**config.mk**
```make
export PLATFORM = ihp-sg13g2
export DESIGN_NAME = boot_loader_flat
export DESIGN_NICKNAME = d
export VERILOG_FILES = /design/src/rtl/boot_loader_if.sv /design/src/rtl/boot_loader.sv /design/src/flat_wrapper.sv
export SDC_FILE = /design/constraint.sdc
export NUM_CORES = 1
export LEC_CHECK = 0
export ABC_AREA = 1
export BUFFER_PORTS_ARGS = -buffer_cell sg13g2_buf_2
export CORE_ASPECT_RATIO = 1.4
export CORE_MARGIN = 20
export CORE_UTILIZATION = 51
export DETAILED_ROUTE_END_ITERATION = 7
export GPL_TIMING_DRIVEN = 0
export PLACE_DENSITY = 0.79
export SYNTH_ARGS = -nofsm -noshare
export SYNTH_HDL_FRONTEND = slang
export SYNTH_SLANG_ARGS = --single-unit
```
**constraint.sdc**
```tcl
create_clock -name clk -period 2.4 [get_ports clk]
set_input_delay 0.24 -clock clk [delete_from_list [all_inputs] [get_ports clk]]
set_output_delay 0.24 -clock clk [all_outputs]
set_load 0.05 [all_outputs]
```
**src/rtl/boot_loader_if.sv**
```systemverilog
// Word-addressed, byte-enabled synchronous memory port shared by the core and the RAM.
// The master drives address, write data and byte enables; the slave returns read data.
interface boot_loader_if #(
  parameter int unsigned M_WIDTH = 32
);
  logic [M_WIDTH-3:0]   addr;
  logic [M_WIDTH-1:0]   data_out;
  logic [M_WIDTH/8-1:0] wes;
  logic [M_WIDTH-1:0]   data_in;

  modport master (output addr, output data_out, output wes, input data_in);
  modport slave  (input addr, input data_out, input wes, output data_in);
endinterface

```
**src/rtl/boot_loader.sv**
```systemverilog
// UART boot loader: holds the core in reset, writes a framed serial payload into RAM
// from byte address 0, then releases the core and passes its memory port straight through.
module boot_loader #(
  parameter int unsigned M_WIDTH      = 32,
  parameter int unsigned CLKS_PER_BIT = 868,
  parameter int unsigned MAX_BYTES    = 4096,
  parameter logic [7:0]  SYNC_BYTE    = 8'hA5
) (
  input  logic         clk,
  input  logic         rst,
  input  logic         rx,
  boot_loader_if.slave  core,
  boot_loader_if.master mem,
  output logic         core_rst,
  output logic         loaded,
  output logic         error
);

  localparam int unsigned A_W    = M_WIDTH - 2;
  localparam int unsigned WES_W  = M_WIDTH / 8;
  localparam int unsigned LEN_W  = 32;
  localparam int unsigned CNT_W  = M_WIDTH;
  localparam int unsigned BIT_CW = $clog2(CLKS_PER_BIT);
  localparam logic [BIT_CW-1:0] FULL_CNT = BIT_CW'(CLKS_PER_BIT - 1);
  localparam logic [BIT_CW-1:0] HALF_CNT = BIT_CW'(CLKS_PER_BIT / 2 - 1);

  typedef enum logic [1:0] {U_IDLE, U_START, U_DATA, U_STOP} uart_state_t;
  typedef enum logic [1:0] {L_SYNC, L_LEN, L_DATA, L_RUN} load_state_t;

  // rx synchronizer plus one delay stage for start-edge detection
  logic rx_m, rx_s, rx_d;

  always_ff @(posedge clk) begin
    if (rst) begin
      rx_m <= 1'b1;
      rx_s <= 1'b1;
      rx_d <= 1'b1;
    end else begin
      rx_m <= rx;
      rx_s <= rx_m;
      rx_d <= rx_s;
    end
  end

  uart_state_t       u_state_q, u_state_d;
  logic [BIT_CW-1:0] bit_cnt_q, bit_cnt_d;
  logic [2:0]        bit_idx_q, bit_idx_d;
  logic [7:0]        shift_q, shift_d;
  logic              byte_valid_q, byte_valid_d;
  logic              frame_err_q, frame_err_d;

  always_ff @(posedge clk) begin
    if (rst) begin
      u_state_q    <= U_IDLE;
      bit_cnt_q    <= '0;
      bit_idx_q    <= '0;
      shift_q      <= '0;
      byte_valid_q <= 1'b0;
      frame_err_q  <= 1'b0;
    end else begin
      u_state_q    <= u_state_d;
      bit_cnt_q    <= bit_cnt_d;
      bit_idx_q    <= bit_idx_d;
      shift_q      <= shift_d;
      byte_valid_q <= byte_valid_d;
      frame_err_q  <= frame_err_d;
    end
  end

  // Start qualified at half a bit, then every sample one full bit later
  always_comb begin
    u_state_d    = u_state_q;
    bit_cnt_d    = bit_cnt_q;
    bit_idx_d    = bit_idx_q;
    shift_d      = shift_q;
    byte_valid_d = 1'b0;
    frame_err_d  = 1'b0;
    case (u_state_q)
      U_IDLE: begin
        if (rx_d && !rx_s) begin
          u_state_d = U_START;
          bit_cnt_d = '0;
        end
      end
      U_START: begin
        if (bit_cnt_q == HALF_CNT) begin
          bit_cnt_d = '0;
          bit_idx_d = '0;
          u_state_d = rx_s ? U_IDLE : U_DATA;
        end else begin
          bit_cnt_d = bit_cnt_q + BIT_CW'(1);
        end
      end
      U_DATA: begin
        if (bit_cnt_q == FULL_CNT) begin
          bit_cnt_d = '0;
          shift_d   = {rx_s, shift_q[7:1]};
          if (bit_idx_q == 3'd7) begin
            u_state_d = U_STOP;
          end else begin
            bit_idx_d = bit_idx_q + 3'd1;
          end
        end else begin
          bit_cnt_d = bit_cnt_q + BIT_CW'(1);
        end
      end
      U_STOP: begin
        if (bit_cnt_q == FULL_CNT) begin
          bit_cnt_d    = '0;
          u_state_d    = U_IDLE;
          byte_valid_d = rx_s;
          frame_err_d  = !rx_s;
        end else begin
          bit_cnt_d = bit_cnt_q + BIT_CW'(1);
        end
      end
      default: u_state_d = U_IDLE;
    endcase
  end

  load_state_t      state_q, state_d;
  logic [LEN_W-1:0] len_q, len_d;
  logic [CNT_W-1:0] byte_cnt_q, byte_cnt_d;
  logic             error_q, error_d;
  logic             core_rst_q;
  logic [A_W-1:0]   addr_q;
  logic [M_WIDTH-1:0] dout_q;
  logic             wr_c;
  logic [LEN_W-1:0] len_shift;
  logic [CNT_W-1:0] cnt_inc;
  logic [A_W-1:0]   wr_addr;
  logic [WES_W-1:0] wr_wes;
  logic [M_WIDTH-1:0] wr_data;

  assign len_shift = {shift_q, len_q[LEN_W-1:8]};
  assign cnt_inc   = byte_cnt_q + CNT_W'(1);
  assign wr_addr   = byte_cnt_q[CNT_W-1:2];
  assign wr_wes    = WES_W'(1) << byte_cnt_q[1:0];
  assign wr_data   = {WES_W{shift_q}};

  always_ff @(posedge clk) begin
    if (rst) begin
      state_q    <= L_SYNC;
      len_q      <= '0;
      byte_cnt_q <= '0;
      error_q    <= 1'b0;
      core_rst_q <= 1'b1;
      addr_q     <= '0;
      dout_q     <= '0;
    end else begin
      state_q    <= state_d;
      len_q      <= len_d;
      byte_cnt_q <= byte_cnt_d;
      error_q    <= error_d;
      core_rst_q <= (state_q != L_RUN);
      if (wr_c) begin
        addr_q <= wr_addr;
        dout_q <= wr_data;
      end
    end
  end

  // Frame: SYNC_BYTE, 4-byte little-endian length, payload
  always_comb begin
    state_d    = state_q;
    len_d      = len_q;
    byte_cnt_d = byte_cnt_q;
    error_d    = error_q;
    wr_c       = 1'b0;
    case (state_q)
      L_SYNC: begin
        if (byte_valid_q && shift_q == SYNC_BYTE) begin
          state_d    = L_LEN;
          error_d    = 1'b0;
          byte_cnt_d = '0;
          len_d      = '0;
        end
      end
      L_LEN: begin
        if (frame_err_q) begin
          state_d    = L_SYNC;
          error_d    = 1'b1;
          byte_cnt_d = '0;
        end else if (byte_valid_q) begin
          len_d = len_shift;
          if (byte_cnt_q[1:0] == 2'd3) begin
            byte_cnt_d = '0;
            if (len_shift == '0) begin
              state_d = L_RUN;
            end else if (len_shift > LEN_W'(MAX_BYTES)) begin
              state_d = L_SYNC;
              error_d = 1'b1;
            end else begin
              state_d = L_DATA;
            end
          end else begin
            byte_cnt_d = cnt_inc;
          end
        end
      end
      L_DATA: begin
        if (frame_err_q) begin
          state_d    = L_SYNC;
          error_d    = 1'b1;
          byte_cnt_d = '0;
        end else if (byte_valid_q) begin
          wr_c       = 1'b1;
          byte_cnt_d = cnt_inc;
          if (cnt_inc == CNT_W'(len_q)) begin
            state_d = L_RUN;
          end
        end
      end
      L_RUN: state_d = L_RUN;
      default: state_d = L_SYNC;
    endcase
  end

  // Loader owns the RAM port until RUN, then the core drives it directly
  always_comb begin
    mem.addr     = addr_q;
    mem.data_out = dout_q;
    mem.wes      = '0;
    if (state_q == L_RUN) begin
      mem.addr     = core.addr;
      mem.data_out = core.data_out;
      mem.wes      = core.wes;
    end else if (wr_c) begin
      mem.addr     = wr_addr;
      mem.data_out = wr_data;
      mem.wes      = wr_wes;
    end
  end

  assign core.data_in = mem.data_in;
  assign core_rst     = core_rst_q;
  assign loaded       = (state_q == L_RUN);
  assign error        = error_q;

endmodule
```
**src/flat_wrapper.sv**
```systemverilog
// flat-port wrapper written by rule: the top's interface ports become plain ports
module boot_loader_flat 
#(
  parameter int unsigned M_WIDTH      = 32,
  parameter int unsigned CLKS_PER_BIT = 868,
  parameter int unsigned MAX_BYTES    = 4096,
  parameter logic [7:0]  SYNC_BYTE    = 8'hA5
)
  (clk, rst, rx, core_rst, loaded, error, core_addr, core_data_out, core_wes, core_data_in, mem_addr, mem_data_out, mem_wes, mem_data_in);
  boot_loader_if #(.M_WIDTH(M_WIDTH)) core_i ();
  boot_loader_if #(.M_WIDTH(M_WIDTH)) mem_i ();
  input  logic clk;
  input  logic rst;
  input  logic rx;
  output logic core_rst;
  output logic loaded;
  output logic error;
  input wire logic [$bits(core_i.addr)-1:0] core_addr;
  input wire logic [$bits(core_i.data_out)-1:0] core_data_out;
  input wire logic [$bits(core_i.wes)-1:0] core_wes;
  output wire logic [$bits(core_i.data_in)-1:0] core_data_in;
  output wire logic [$bits(mem_i.addr)-1:0] mem_addr;
  output wire logic [$bits(mem_i.data_out)-1:0] mem_data_out;
  output wire logic [$bits(mem_i.wes)-1:0] mem_wes;
  input wire logic [$bits(mem_i.data_in)-1:0] mem_data_in;
  assign core_i.addr = core_addr;
  assign core_i.data_out = core_data_out;
  assign core_i.wes = core_wes;
  assign core_data_in = core_i.data_in;
  assign mem_addr = mem_i.addr;
  assign mem_data_out = mem_i.data_out;
  assign mem_wes = mem_i.wes;
  assign mem_i.data_in = mem_data_in;
  boot_loader #(.M_WIDTH(M_WIDTH), .CLKS_PER_BIT(CLKS_PER_BIT), .MAX_BYTES(MAX_BYTES), .SYNC_BYTE(SYNC_BYTE)) u_core (.clk(clk), .rst(rst), .rx(rx), .core(core_i), .mem(mem_i), .core_rst(core_rst), .loaded(loaded), .error(error));
endmodule
```
==> impl_metrics.ini, run 1 <==
[power_and_ir_drop]
vdd_ir_drop_max_uv = 7180
internal_power_mw = 5.64
sw_frac_of_total_pct = 16.5
post-layout-total-power_mw = 6.76
pwr-share-comb_pct = 3.9
power_density_nw_per_um2 = 303
power.switching_mw = 1.11
p_clk_share_pct = 42.9
leakagePower_nw = 685
power.sequential.fraction_pct = 53.2

[yosys]
netlist_top_cells_count = 247 x sg13g2_nor2_1, 160 x sg13g2_a21oi_1, 158 x sg13g2_dfrbpq_1
synth_top_cell_by_area = sg13g2_dfrbpq_1
synth_top_cells_by_area = sg13g2_dfrbpq_1 48%, sg13g2_nor2_1 11%, sg13g2_a21oi_1 9.0%, sg13g2_nand2_1 7.1%, sg13g2_buf_1 4.4%
syn_avg_cell_area_sq_um = 13.5
ys.flop_type = sg13g2_dfrbpq_1
synth-warning-count = 1
syn-cell-area_sq_um = 16100
syn_inst = 1192
post-synth-top-area-fraction_pct = 48.0
synth.lib_cells_used.distinct = 28
yosysSeqAreaShare_pct = 48.0
ys_seq_elements = 158
yosys.cell_count.top_type = sg13g2_nor2_1

[cells_and_area]
synthToLayoutAreaGrowth_pct = 38.0
final-instance-count-excl-fill = 1686
final_net_count = 1786
layout-drive-gt1-share_pct = 21.1
antennaDiodeCount = 0
fillerInstances = 1374

[setup_path]
start_to_end_type_of_the_worst_setup_path = flop to flop
worst_path_max_delay_cell = sg13g2_dfrbpq_2
timing.critical_path.from_type = flop
cpPeakStageDelay_ps = 200
cp.required_ps = 2650
path_max_fanout = 4
worstSetupEndpointType = flop
critical_path_arrival_ps = 3070
worst_path_dominant_cell_family = simple AND/OR/NAND/NOR gates
worstPathBufferInverterCount = 5
crit_path_frequent_cell = sg13g2_nor3_2

[floorplanning]
die_wd_um = 190
die_height_um = 250
fp.coreArea_sq_um = 30600
floorplan_die_area_sq_um = 47700
floorplan.tapcells = 0
initial_core_util_pct = 52.8
placement_rows = 54
num_io_pins = 202

[clocking]
h_tree_depth = 5
cts-root-to-sink-buffers = 3
cts.sinks = 158
cts_made_buffers = 49
cts_tree = built
cts_hold_repair.buffers = 0
worst_setup_hold_path_clk_slew_ps = 30
clock-root-buffer = sg13g2_buf_8
insertion_delay_ps = 380

[grt]
grt_antenna_before_repair = 0
grtUsageTotal_pct = 11.6
grt_first_pass_wirelength_mm = 63.0
number_of_global_route_vias_before_repair = 9144
pin_count_of_the_biggest_net_entering_global_routing = 17
grt_remaining_overflow = 0

[detailed_routing]
detail_route.drc_violations = 0
routed-via-count = 9678
metal4_wirelength_mm = 2.98
drt-pass1-iter-count = 4
routed_len_inst_um = 25.0
metal2_length_mm = 22.7
drtIter0Drc = 683
metal3RoutedLength_mm = 16.6
routed_wirelength_mm = 42.2
avg_vias_per_cell = 5.74
postRouteAntennaNets = 0

[timing]
fin_ws_ps = -415
max_slew.worst_pin.slew_ps = 383
worst_clock_skew_ps = 12.0
grt_setup_unrepaired = yes
holdWs_ps = 38.1
fanout_violations = 1
final_period_minus_worst_setup_slack_ps = 2820
max_clock_freq_mhz = 355
timing.max_slew.rel_slack_pct = 84.7
finalMaxSlewViolations = 0
timing.final.crit_share_pct = 117
hold_violations = 0
setup_viol_count_final = 38

[place]
hpwlAfterDp_mm = 31.4
place_ws_ps = -750
io_buffer_count = 168
routabilityCongestion = 0.601
placed_cells_incl_taps = 1573

[run_status]
failed_checks = max-fanout violations, negative setup slack
status = complete, but fails checks

[flow_run]
drv_cap = 0

[hold_path]
worstHoldPathType = input port to flop
## state kept, by name, summed over array words and instances, names as in the netlist
name,flops
u_core.shift_q,8
u_core.bit_idx_q,3
u_core.state_q,2
u_core.rx_m,1
u_core.rx_d,1
u_core.frame_err_q,1
u_core.len_q,32
u_core.bit_cnt_q,10
u_core.core_rst,1
u_core.dout_q,32
u_core.byte_cnt_q,32
u_core.rx_s,1
u_core.addr_q,30
u_core.error,1
u_core.byte_valid_q,1
u_core.u_state_q,2
## cell usage in the layout, fill, tap and decap left out, drive strengths merged
cell type	instances
nand2	162
nand2b	13
tiehi	158
nor2b	10
nor3	66
a22oi	28
dfrbpq	158
nand3b	6
a21o	2
inv	114
a21oi	160
nor4	11
nand3	37
and3	1
nor2	249
buf	438
o21ai	47
nand4	10
xnor2	12
xor2	3
a221oi	1
## worst register-to-register path: stages (launching register included)
cell and delay [ps]:
sg13g2_dfrbpq_2 200, sg13g2_nand3_1 170, sg13g2_nor3_2 140, sg13g2_nand4_1 130
sg13g2_buf_4 110, sg13g2_nor3_2 100, sg13g2_nand4_1 130, sg13g2_buf_2 120
sg13g2_nor3_2 100, sg13g2_nand3_1 90, sg13g2_buf_4 90, sg13g2_nor3_2 90
sg13g2_nand4_1 110, sg13g2_buf_4 110, sg13g2_nor3_2 130, sg13g2_buf_2 130
sg13g2_nand3b_1 120, sg13g2_nand2_1 70, sg13g2_nand2_2 70, sg13g2_xnor2_1 100
sg13g2_nand2_1 80, sg13g2_nor2_2 60, sg13g2_nand2_2 80, sg13g2_nand2_2 50
sg13g2_nand2_2 40, sg13g2_nor2b_2 80
## path summary, 6_finish.rpt
path                                startpoint                             end  slack (ps)  cells past startpoint
min                                         rx          u_core.rx_m$_SDFF_PP1_          40                      2
min reg2reg             u_core.rx_m$_SDFF_PP1_          u_core.rx_s$_SDFF_PP1_         270                      1
max          u_core.byte_cnt_q[2]$_SDFFE_PP0P_  u_core.state_q[0]$_SDFFE_PP0P_        -420                     25
max reg2reg  u_core.byte_cnt_q[2]$_SDFFE_PP0P_  u_core.state_q[0]$_SDFFE_PP0P_        -420                     25
## final cells by class
cell class              count  area (sq um)  area share [%]
inverters                 112           622            2.80
multi-input cells         818          7290            32.7
clock inverters             2          10.9          0.0489
tie cells                 158          1150            5.15
repair buffers            291          3150            14.1
flip-flops and latches    158          7760            34.9
clock buffers              50          1510            6.79
plain buffers              97           777            3.49
## kinds of logic (layout without fill, tap and decap cells)
group | after synthesis | after routing | synth area share [%]
and+or+nand+nor | 565 | 565 | 28.0
AOI/OAI and AO/OA | 238 | 238 | 13.8
buffers and inverters | 215 | 552 | 8.89
DFF | 158 | 158 | 48.0
xor gates and xnor gates | 15 | 15 | 1.35
other | 1 | 158 | 0.0450
## metrics by stage
stage	util [%]	cell area, sq um	setup TNS [ps]
floorplan	-	17300	-344
global placement	61.5	18800	-8640
detailed placement	62.8	19200	-26070
CTS	71.1	21700	-1670
global route	72.8	22300	-12310
finish	72.8	22300	-2290
## power groups by stage
stage	clock, mW	combinational (mW)	sequential, mW
floorplan	0	0.160	3.62
global placement	0	0.241	3.62
detailed placement	0	0.255	3.62
CTS	2.90	0.257	3.59
global route	3.02	0.291	3.59
finish	2.90	0.265	3.59
## layer usage
metal | global-route usage [%] | share of wire, % | vias to the layer above
Metal5 | 0 | 0.012 | -
Metal1 | - | - | 4816
Metal2 | 31.5 | 54 | 4414
Metal3 | 15.8 | 39 | 446
Metal4 | 1.06 | 7.0 | 2
## what timing repair did
action                     in CTS  in global routing
setup buffers                  57                 25
resized for setup             120                 93
setup endpoints to repair     110                 82
pin swaps                      19                 20
cloned                          0                  0
Note: power is estimated with default switching activity, not from simulation.
==> inputs of run 2 (changes only) <==
--- a/config.mk
+++ b/config.mk
@@ -8,10 +8,10 @@
 export ABC_AREA = 1
 export BUFFER_PORTS_ARGS = -buffer_cell sg13g2_buf_2
 export CORE_ASPECT_RATIO = 1.4
-export CORE_MARGIN = 20
+export CORE_MARGIN = 25
 export CORE_UTILIZATION = 51
 export DETAILED_ROUTE_END_ITERATION = 7
-export GPL_TIMING_DRIVEN = 0
+export GPL_TIMING_DRIVEN = 1
 export PLACE_DENSITY = 0.79
 export SYNTH_ARGS = -nofsm -noshare
 export SYNTH_HDL_FRONTEND = slang
==> run 2 against run 1 <==
Against the previous run:
- count of clock-buffer cells in the layout is the same
- non-clock buffer count shrank 61
- sequential share of layout area grew 2.4 points
- the run still ends with max-fanout violations, negative setup slack unresolved
- global-route usage shrank 3.0 points
- critical endpoint unchanged
- flip-flop and latch count is the same
- final cell count shrank 3.6%
==> impl_metrics.ini, run 2 (same netlist as run 1, synthesis figures left out) <==
[run_status]
status = complete, but fails checks
failed_checks = max-fanout violations, negative setup slack

[timing]
timing.max_slew.rel_slack_pct = 88.8
fanout_violations = 1
worst_clock_skew_ps = 16.2
setup_viol_count_final = 5
setup-tns-final_ps = -891
fin_ws_ps = -326
finalMaxSlewViolations = 0
max_slew.worst_pin.slew_ps = 281
final_period_minus_worst_setup_slack_ps = 2730
grt_setup_unrepaired = yes
hold_violations = 0
timing.final.crit_share_pct = 114
max_clock_freq_mhz = 367

[place]
routabilityCongestion = 0.577
postPlaceCellArea_sq_um = 19000
hpwlAfterDp_mm = 26.7
io_buffer_count = 137

[cells_and_area]
final_net_count = 1725
finish.instance_area_sq_um = 20800
layout-drive-gt1-share_pct = 14.9
mostFrequentLayoutCell = sg13g2_nor2_1
antennaDiodeCount = 0
fillerInstances = 1577
synthToLayoutAreaGrowth_pct = 28.9
layout.cells.most_common_list = 239 x sg13g2_nor2_1, 172 x sg13g2_buf_1, 158 x sg13g2_tiehi
reg.largest.list = u_core.byte_cnt_q (32), u_core.dout_q (32), u_core.len_q (32)
post-route-util_pct = 66.8

[grt]
grt_antenna_before_repair = 0
pin_count_of_the_biggest_net_entering_global_routing = 17
grt_remaining_overflow = 0
grt_first_pass_wirelength_mm = 53.0
number_of_global_route_vias_before_repair = 8387
grtUsageTotal_pct = 8.61

[clocking]
clock-root-buffer = sg13g2_buf_8
cts_made_buffers = 49
cts_tree = built
cts-root-to-sink-buffers = 3
cts.sinks = 158
insertion_delay_ps = 370
h_tree_depth = 5
worst_setup_hold_path_clk_slew_ps = 30

[power_and_ir_drop]
internal_power_mw = 5.62
power_density_nw_per_um2 = 319
vdd_ir_drop_max_uv = 6490
power.sequential.fraction_pct = 54.2
power.switching_mw = 1.00
sw_frac_of_total_pct = 15.2
p_clk_share_pct = 43.2
leakagePower_nw = 765
pwr-share-comb_pct = 2.7
post-layout-total-power_mw = 6.63

[floorplanning]
initial_core_util_pct = 51.8
die_height_um = 260
placement_rows = 55
floorplan_die_area_sq_um = 52200
die_wd_um = 200
floorplan.tapcells = 0
num_io_pins = 202
fp.coreArea_sq_um = 31100

[setup_path]
path_max_fanout = 5
cp.required_ps = 2650
timing.critical_path.from_type = flop
worstSetupEndpointType = flop
critical_path_arrival_ps = 2970
start_to_end_type_of_the_worst_setup_path = flop to flop
number_of_cell_instances_on_the_worst_register_to_register_path = 20

[hold_path]
worstHoldPathType = input port to flop
hold_path_depth = 2

[detailed_routing]
drt-pass1-iter-count = 5
postRouteAntennaNets = 0
avg_vias_per_cell = 5.32
drtIter0Drc = 446
routed-via-count = 8646
routed_wirelength_mm = 33.9
detail_route.drc_violations = 0
routed_len_inst_um = 20.9

[flow_run]
drv_cap = 0
-- run 2: final timing paths --
check | slack, ps | from | endpoint
worst min register to register | 260 | u_core.rx_m$_SDFF_PP1_ | u_core.rx_s$_SDFF_PP1_
worst max-delay path | -330 | u_core.byte_cnt_q[2]$_SDFFE_PP0P_ | u_core.state_q[0]$_SDFFE_PP0P_
worst max register to register | -330 | u_core.byte_cnt_q[2]$_SDFFE_PP0P_ | u_core.state_q[0]$_SDFFE_PP0P_
worst min-delay path | 70 | rst | u_core.dout_q[7]$_SDFF_PP0_
-- run 2: stage by stage --
step	setup WS (ps)	cells	hold WS, ps
finish	-326	1625	65.1
global route	-499	1625	62.9
CTS	-250	1623	8.11
detailed placement	-258	1558	260
global placement	-187	1558	255
floorplan	-190	1349	253
-- run 2: layout make-up --
cell class / instances / area, sq um / area share, %
Sequential cell: 158 / 7740 / 37.2
Inverter: 112 / 610 / 2.93
Timing Repair Buffer: 327 / 2710 / 13.0
Multi-Input combinational cell: 818 / 7070 / 34.0
Clock inverter: 2 / 10.9 / 0.0523
Clock buffer: 50 / 1510 / 7.27
Tie cell: 158 / 1150 / 5.51
-- run 2: worst max-delay path: stages (launching register included) --
cell and delay (ps):
sg13g2_dfrbpq_1 180, sg13g2_nand3_1 130, sg13g2_nor3_2 110, sg13g2_nand4_1 170, sg13g2_nor3_2 140, sg13g2_nand4_1 190, sg13g2_nor3_2 130, sg13g2_nand3_1 150
sg13g2_nor3_2 130, sg13g2_nand4_1 140, sg13g2_buf_4 110, sg13g2_nor3_2 160, sg13g2_nand4_1 150, sg13g2_buf_4 120, sg13g2_xnor2_1 120, sg13g2_xnor2_1 130
sg13g2_nor2_2 80, sg13g2_nand2_2 90, sg13g2_nand2_2 50, sg13g2_nand2_2 40, sg13g2_nor2b_2 80
-- run 2: power by group through the flow --
stage                     Clock (mW)  Combinational [mW]  Sequential (mW)
after detailed placement           0               0.167             3.62
final                           2.86               0.176             3.59
after global placement             0               0.165             3.62
after CTS                       2.88               0.169             3.59
after floorplan                    0               0.160             3.62
after global routing            3.01               0.198             3.59
-- run 2: what timing repair did --
| action | CTS | global route |
|---|---|---|
| setup endpoints to repair | 24 | 61 |
| pin swaps | 4 | 5 |
| hold endpoints to repair | 0 | 1 |
| hold buffers | 0 | 1 |
| setup buffers | 14 | 3 |
| gates resized for setup | 6 | 35 |
-- run 2: metal layers --
metal   up-vias  track usage [%]  wire length, um
Metal1     4707                -                -
Metal2     3688             23.5            19200
Metal3      248             11.9            13000
Metal4        3            0.208             1720
Metal5        -                0               34
==> inputs of run 3 (changes only) <==
--- a/config.mk
+++ b/config.mk
@@ -13,6 +13,7 @@
 export DETAILED_ROUTE_END_ITERATION = 7
 export GPL_TIMING_DRIVEN = 1
 export PLACE_DENSITY = 0.79
+export SETUP_SLACK_MARGIN = 0.4
 export SYNTH_ARGS = -nofsm -noshare
 export SYNTH_HDL_FRONTEND = slang
 export SYNTH_SLANG_ARGS = --single-unit
==> run 3 against run 2 <==
Against the previous run:
- via count rose by 13%
- clock power barely moved
- largest cell class unchanged
- the run still ends with max-fanout violations, negative setup slack unresolved
- critical path depth up 4
- largest power group unchanged
- routed wire length increased by 24%
- register-to-register slack gained 50 ps
- first-iteration DRC count up 52%
- die area unchanged
- flip-flop and latch count is the same
==> impl_metrics.ini, run 3 (same netlist as run 1, synthesis figures left out) <==
[place]
io_buffer_count = 137
hpwlAfterDp_mm = 27.2
place_ws_ps = -253
postPlaceCellArea_sq_um = 19100
routabilityCongestion = 0.570

[floorplanning]
floorplan_die_area_sq_um = 52200
placement_rows = 55
die_wd_um = 200
die_height_um = 260
floorplan.tapcells = 0
num_io_pins = 202
initial_core_util_pct = 51.8
fp.coreArea_sq_um = 31100

[clocking]
clock-root-buffer = sg13g2_buf_8
worst_setup_hold_path_clk_slew_ps = 30
cts.sinks = 158
cts_made_buffers = 49
cts_tree = built
cts-root-to-sink-buffers = 3
insertion_delay_ps = 380
h_tree_depth = 5

[grt]
globalRoutemetal2Util_pct = 24.1
grt_remaining_overflow = 0
grt.busiest_layer = Metal2
global_route.usage.metal4_pct = 0.242
number_of_global_route_vias_before_repair = 8597
grtUsageTotal_pct = 8.93
grt_first_pass_wirelength_mm = 54.7
pin_count_of_the_biggest_net_entering_global_routing = 17
gr-usage-metal3_pct = 12.5
grt_antenna_before_repair = 0

[power_and_ir_drop]
power_density_nw_per_um2 = 277
vdd_ir_drop_max_uv = 5740
sw_frac_of_total_pct = 15.6
p_clk_share_pct = 43.4
leakagePower_nw = 685
power.sequential.fraction_pct = 53.9
internal_power_mw = 5.62
power.switching_mw = 1.04
pwr-share-comb_pct = 2.7

[timing]
max_slew.worst_pin.slew_ps = 519
setup_viol_count_final = 5
worst_clock_skew_ps = 21.9
timing.max_slew.rel_slack_pct = 79.3
fanout_violations = 1
fin_ws_ps = -273
setup-tns-final_ps = -906
final_period_minus_worst_setup_slack_ps = 2670
timing.final.crit_share_pct = 111
max_clock_freq_mhz = 374
hold_violations = 0
finalMaxSlewViolations = 0
grt_setup_unrepaired = yes

[cells_and_area]
register_area_sq_um = 7750
fillerInstances = 1175
multi_input_comb_area_sq_um = 7690
final_net_count = 1810
mostFrequentLayoutCell = sg13g2_nor2_1
layout-drive-gt1-share_pct = 24.4
reg.largest.list = u_core.byte_cnt_q (32), u_core.dout_q (32), u_core.len_q (32)
finish.instance_area_sq_um = 24100
synthToLayoutAreaGrowth_pct = 49.3
layout.cells.most_common_list = 230 x sg13g2_nor2_1, 214 x sg13g2_buf_1, 158 x sg13g2_tiehi
antennaDiodeCount = 0

[run_status]
failed_checks = max-fanout violations, negative setup slack
status = complete, but fails checks

[detailed_routing]
drt-pass1-iter-count = 4
routed-via-count = 9778
detail_route.drc_violations = 0
routed_len_inst_um = 24.6
drtIter0Drc = 679
postRouteAntennaNets = 0
routed_wirelength_mm = 42.1
avg_vias_per_cell = 5.72

[setup_path]
worst_path_max_delay_cell = sg13g2_nand4_1
path_max_fanout = 3
cpPeakStageDelay_ps = 190
start_to_end_type_of_the_worst_setup_path = flop to flop
timing.critical_path.from_type = flop
crit_path_frequent_cell = sg13g2_nor3_2
critical_path_arrival_ps = 2930
path_cells = nand3_1 > nor3_2 > nand4_1 > nor3_2 > nand4_1 > nor3_2 > nand3_1 > nor3_2 > nand4_1 > buf_2 > nor2_2 > buf_2 > nand2b_2 > buf_1 > nand2_1 > nand2_1 > nor2_1 > nor3_1 > nand2_1 > nor3_2 > nand2_2 > nand2_2 > nand2_2 > nor2b_2
cp.required_ps = 2660
worstSetupEndpointType = flop

[flow_run]
drv_cap = 0

[hold_path]
worstHoldPathType = input port to flop
-- run 3: cell types whose count changed in the layout (fill, tap and decap cells not counted), moves of 42 or more --
cell	before	now
sg13g2_buf_2	149	89
sg13g2_buf_8	34	117
sg13g2_a21oi_2	4	97
sg13g2_buf_1	172	214
sg13g2_a21oi_1	156	63
-- run 3: power by group through the flow --
| stage | sequential, mW | clock [mW] | combinational, mW |
|---|---|---|---|
| global placement | 3.62 | 0 | 0.167 |
| finish | 3.59 | 2.89 | 0.182 |
| floorplan | 3.62 | 0 | 0.160 |
| CTS | 3.59 | 2.89 | 0.169 |
| global route | 3.59 | 3.03 | 0.203 |
| detailed placement | 3.62 | 0 | 0.168 |
-- run 3: layer usage --
metal,up-vias,wire [um]
Metal1,4867,-
Metal2,4394,23200
Metal3,515,15300
Metal4,2,3450
Metal5,-,13
-- run 3: path summary, 6_finish.rpt --
path                                     startpoint                              to  slack (ps)  cells past startpoint
setup / recovery  u_core.byte_cnt_q[1]$_SDFFE_PP0P_  u_core.state_q[0]$_SDFFE_PP0P_        -270                     24
hold / removal                                   rx          u_core.rx_m$_SDFF_PP1_          40                      2
setup reg to reg  u_core.byte_cnt_q[1]$_SDFFE_PP0P_  u_core.state_q[0]$_SDFFE_PP0P_        -270                     24
hold reg to reg              u_core.rx_m$_SDFF_PP1_          u_core.rx_s$_SDFF_PP1_         260                      1
-- run 3: timing repair --
| action | in CTS | in global routing |
|---|---|---|
| pin swaps | 8 | 63 |
| resized for setup | 21 | 361 |
| setup buffers | 8 | 89 |
| setup endpoints to repair | 80 | 93 |
| hold buffers | 0 | 0 |
-- run 3: final cells by class --
cell class              instances  area share, %
clock buffers                  50           6.28
tie cells                     158           4.76
flip-flops and latches        158           32.2
clock inverters                 2         0.0452
repair buffers                412           22.1
multi-input cells             818           31.9
inverters                     112           2.67
-- run 3: critical path: cells and delay by family, from the launching register on --
kind | cells | cell delay, ps
buffers and inverters | 3 | 340
AND/OR/NAND/NOR | 21 | 2050
flip-flops | 1 | 180
-- run 3: through the flow --
step | power (mW) | util (%) | std cells | hold slack, ps
5_1_grt | 6.82 | 77.3 | 1710 | 10.1
2_1_floorplan | 3.78 | - | 1349 | 253
4_1_cts | 6.65 | 66.8 | 1621 | 9.68
3_3_place_gp | 3.79 | 61.5 | 1561 | 258
6_report | 6.66 | 77.3 | 1710 | 36.3
3_5_place_dp | 3.79 | 61.5 | 1561 | 255
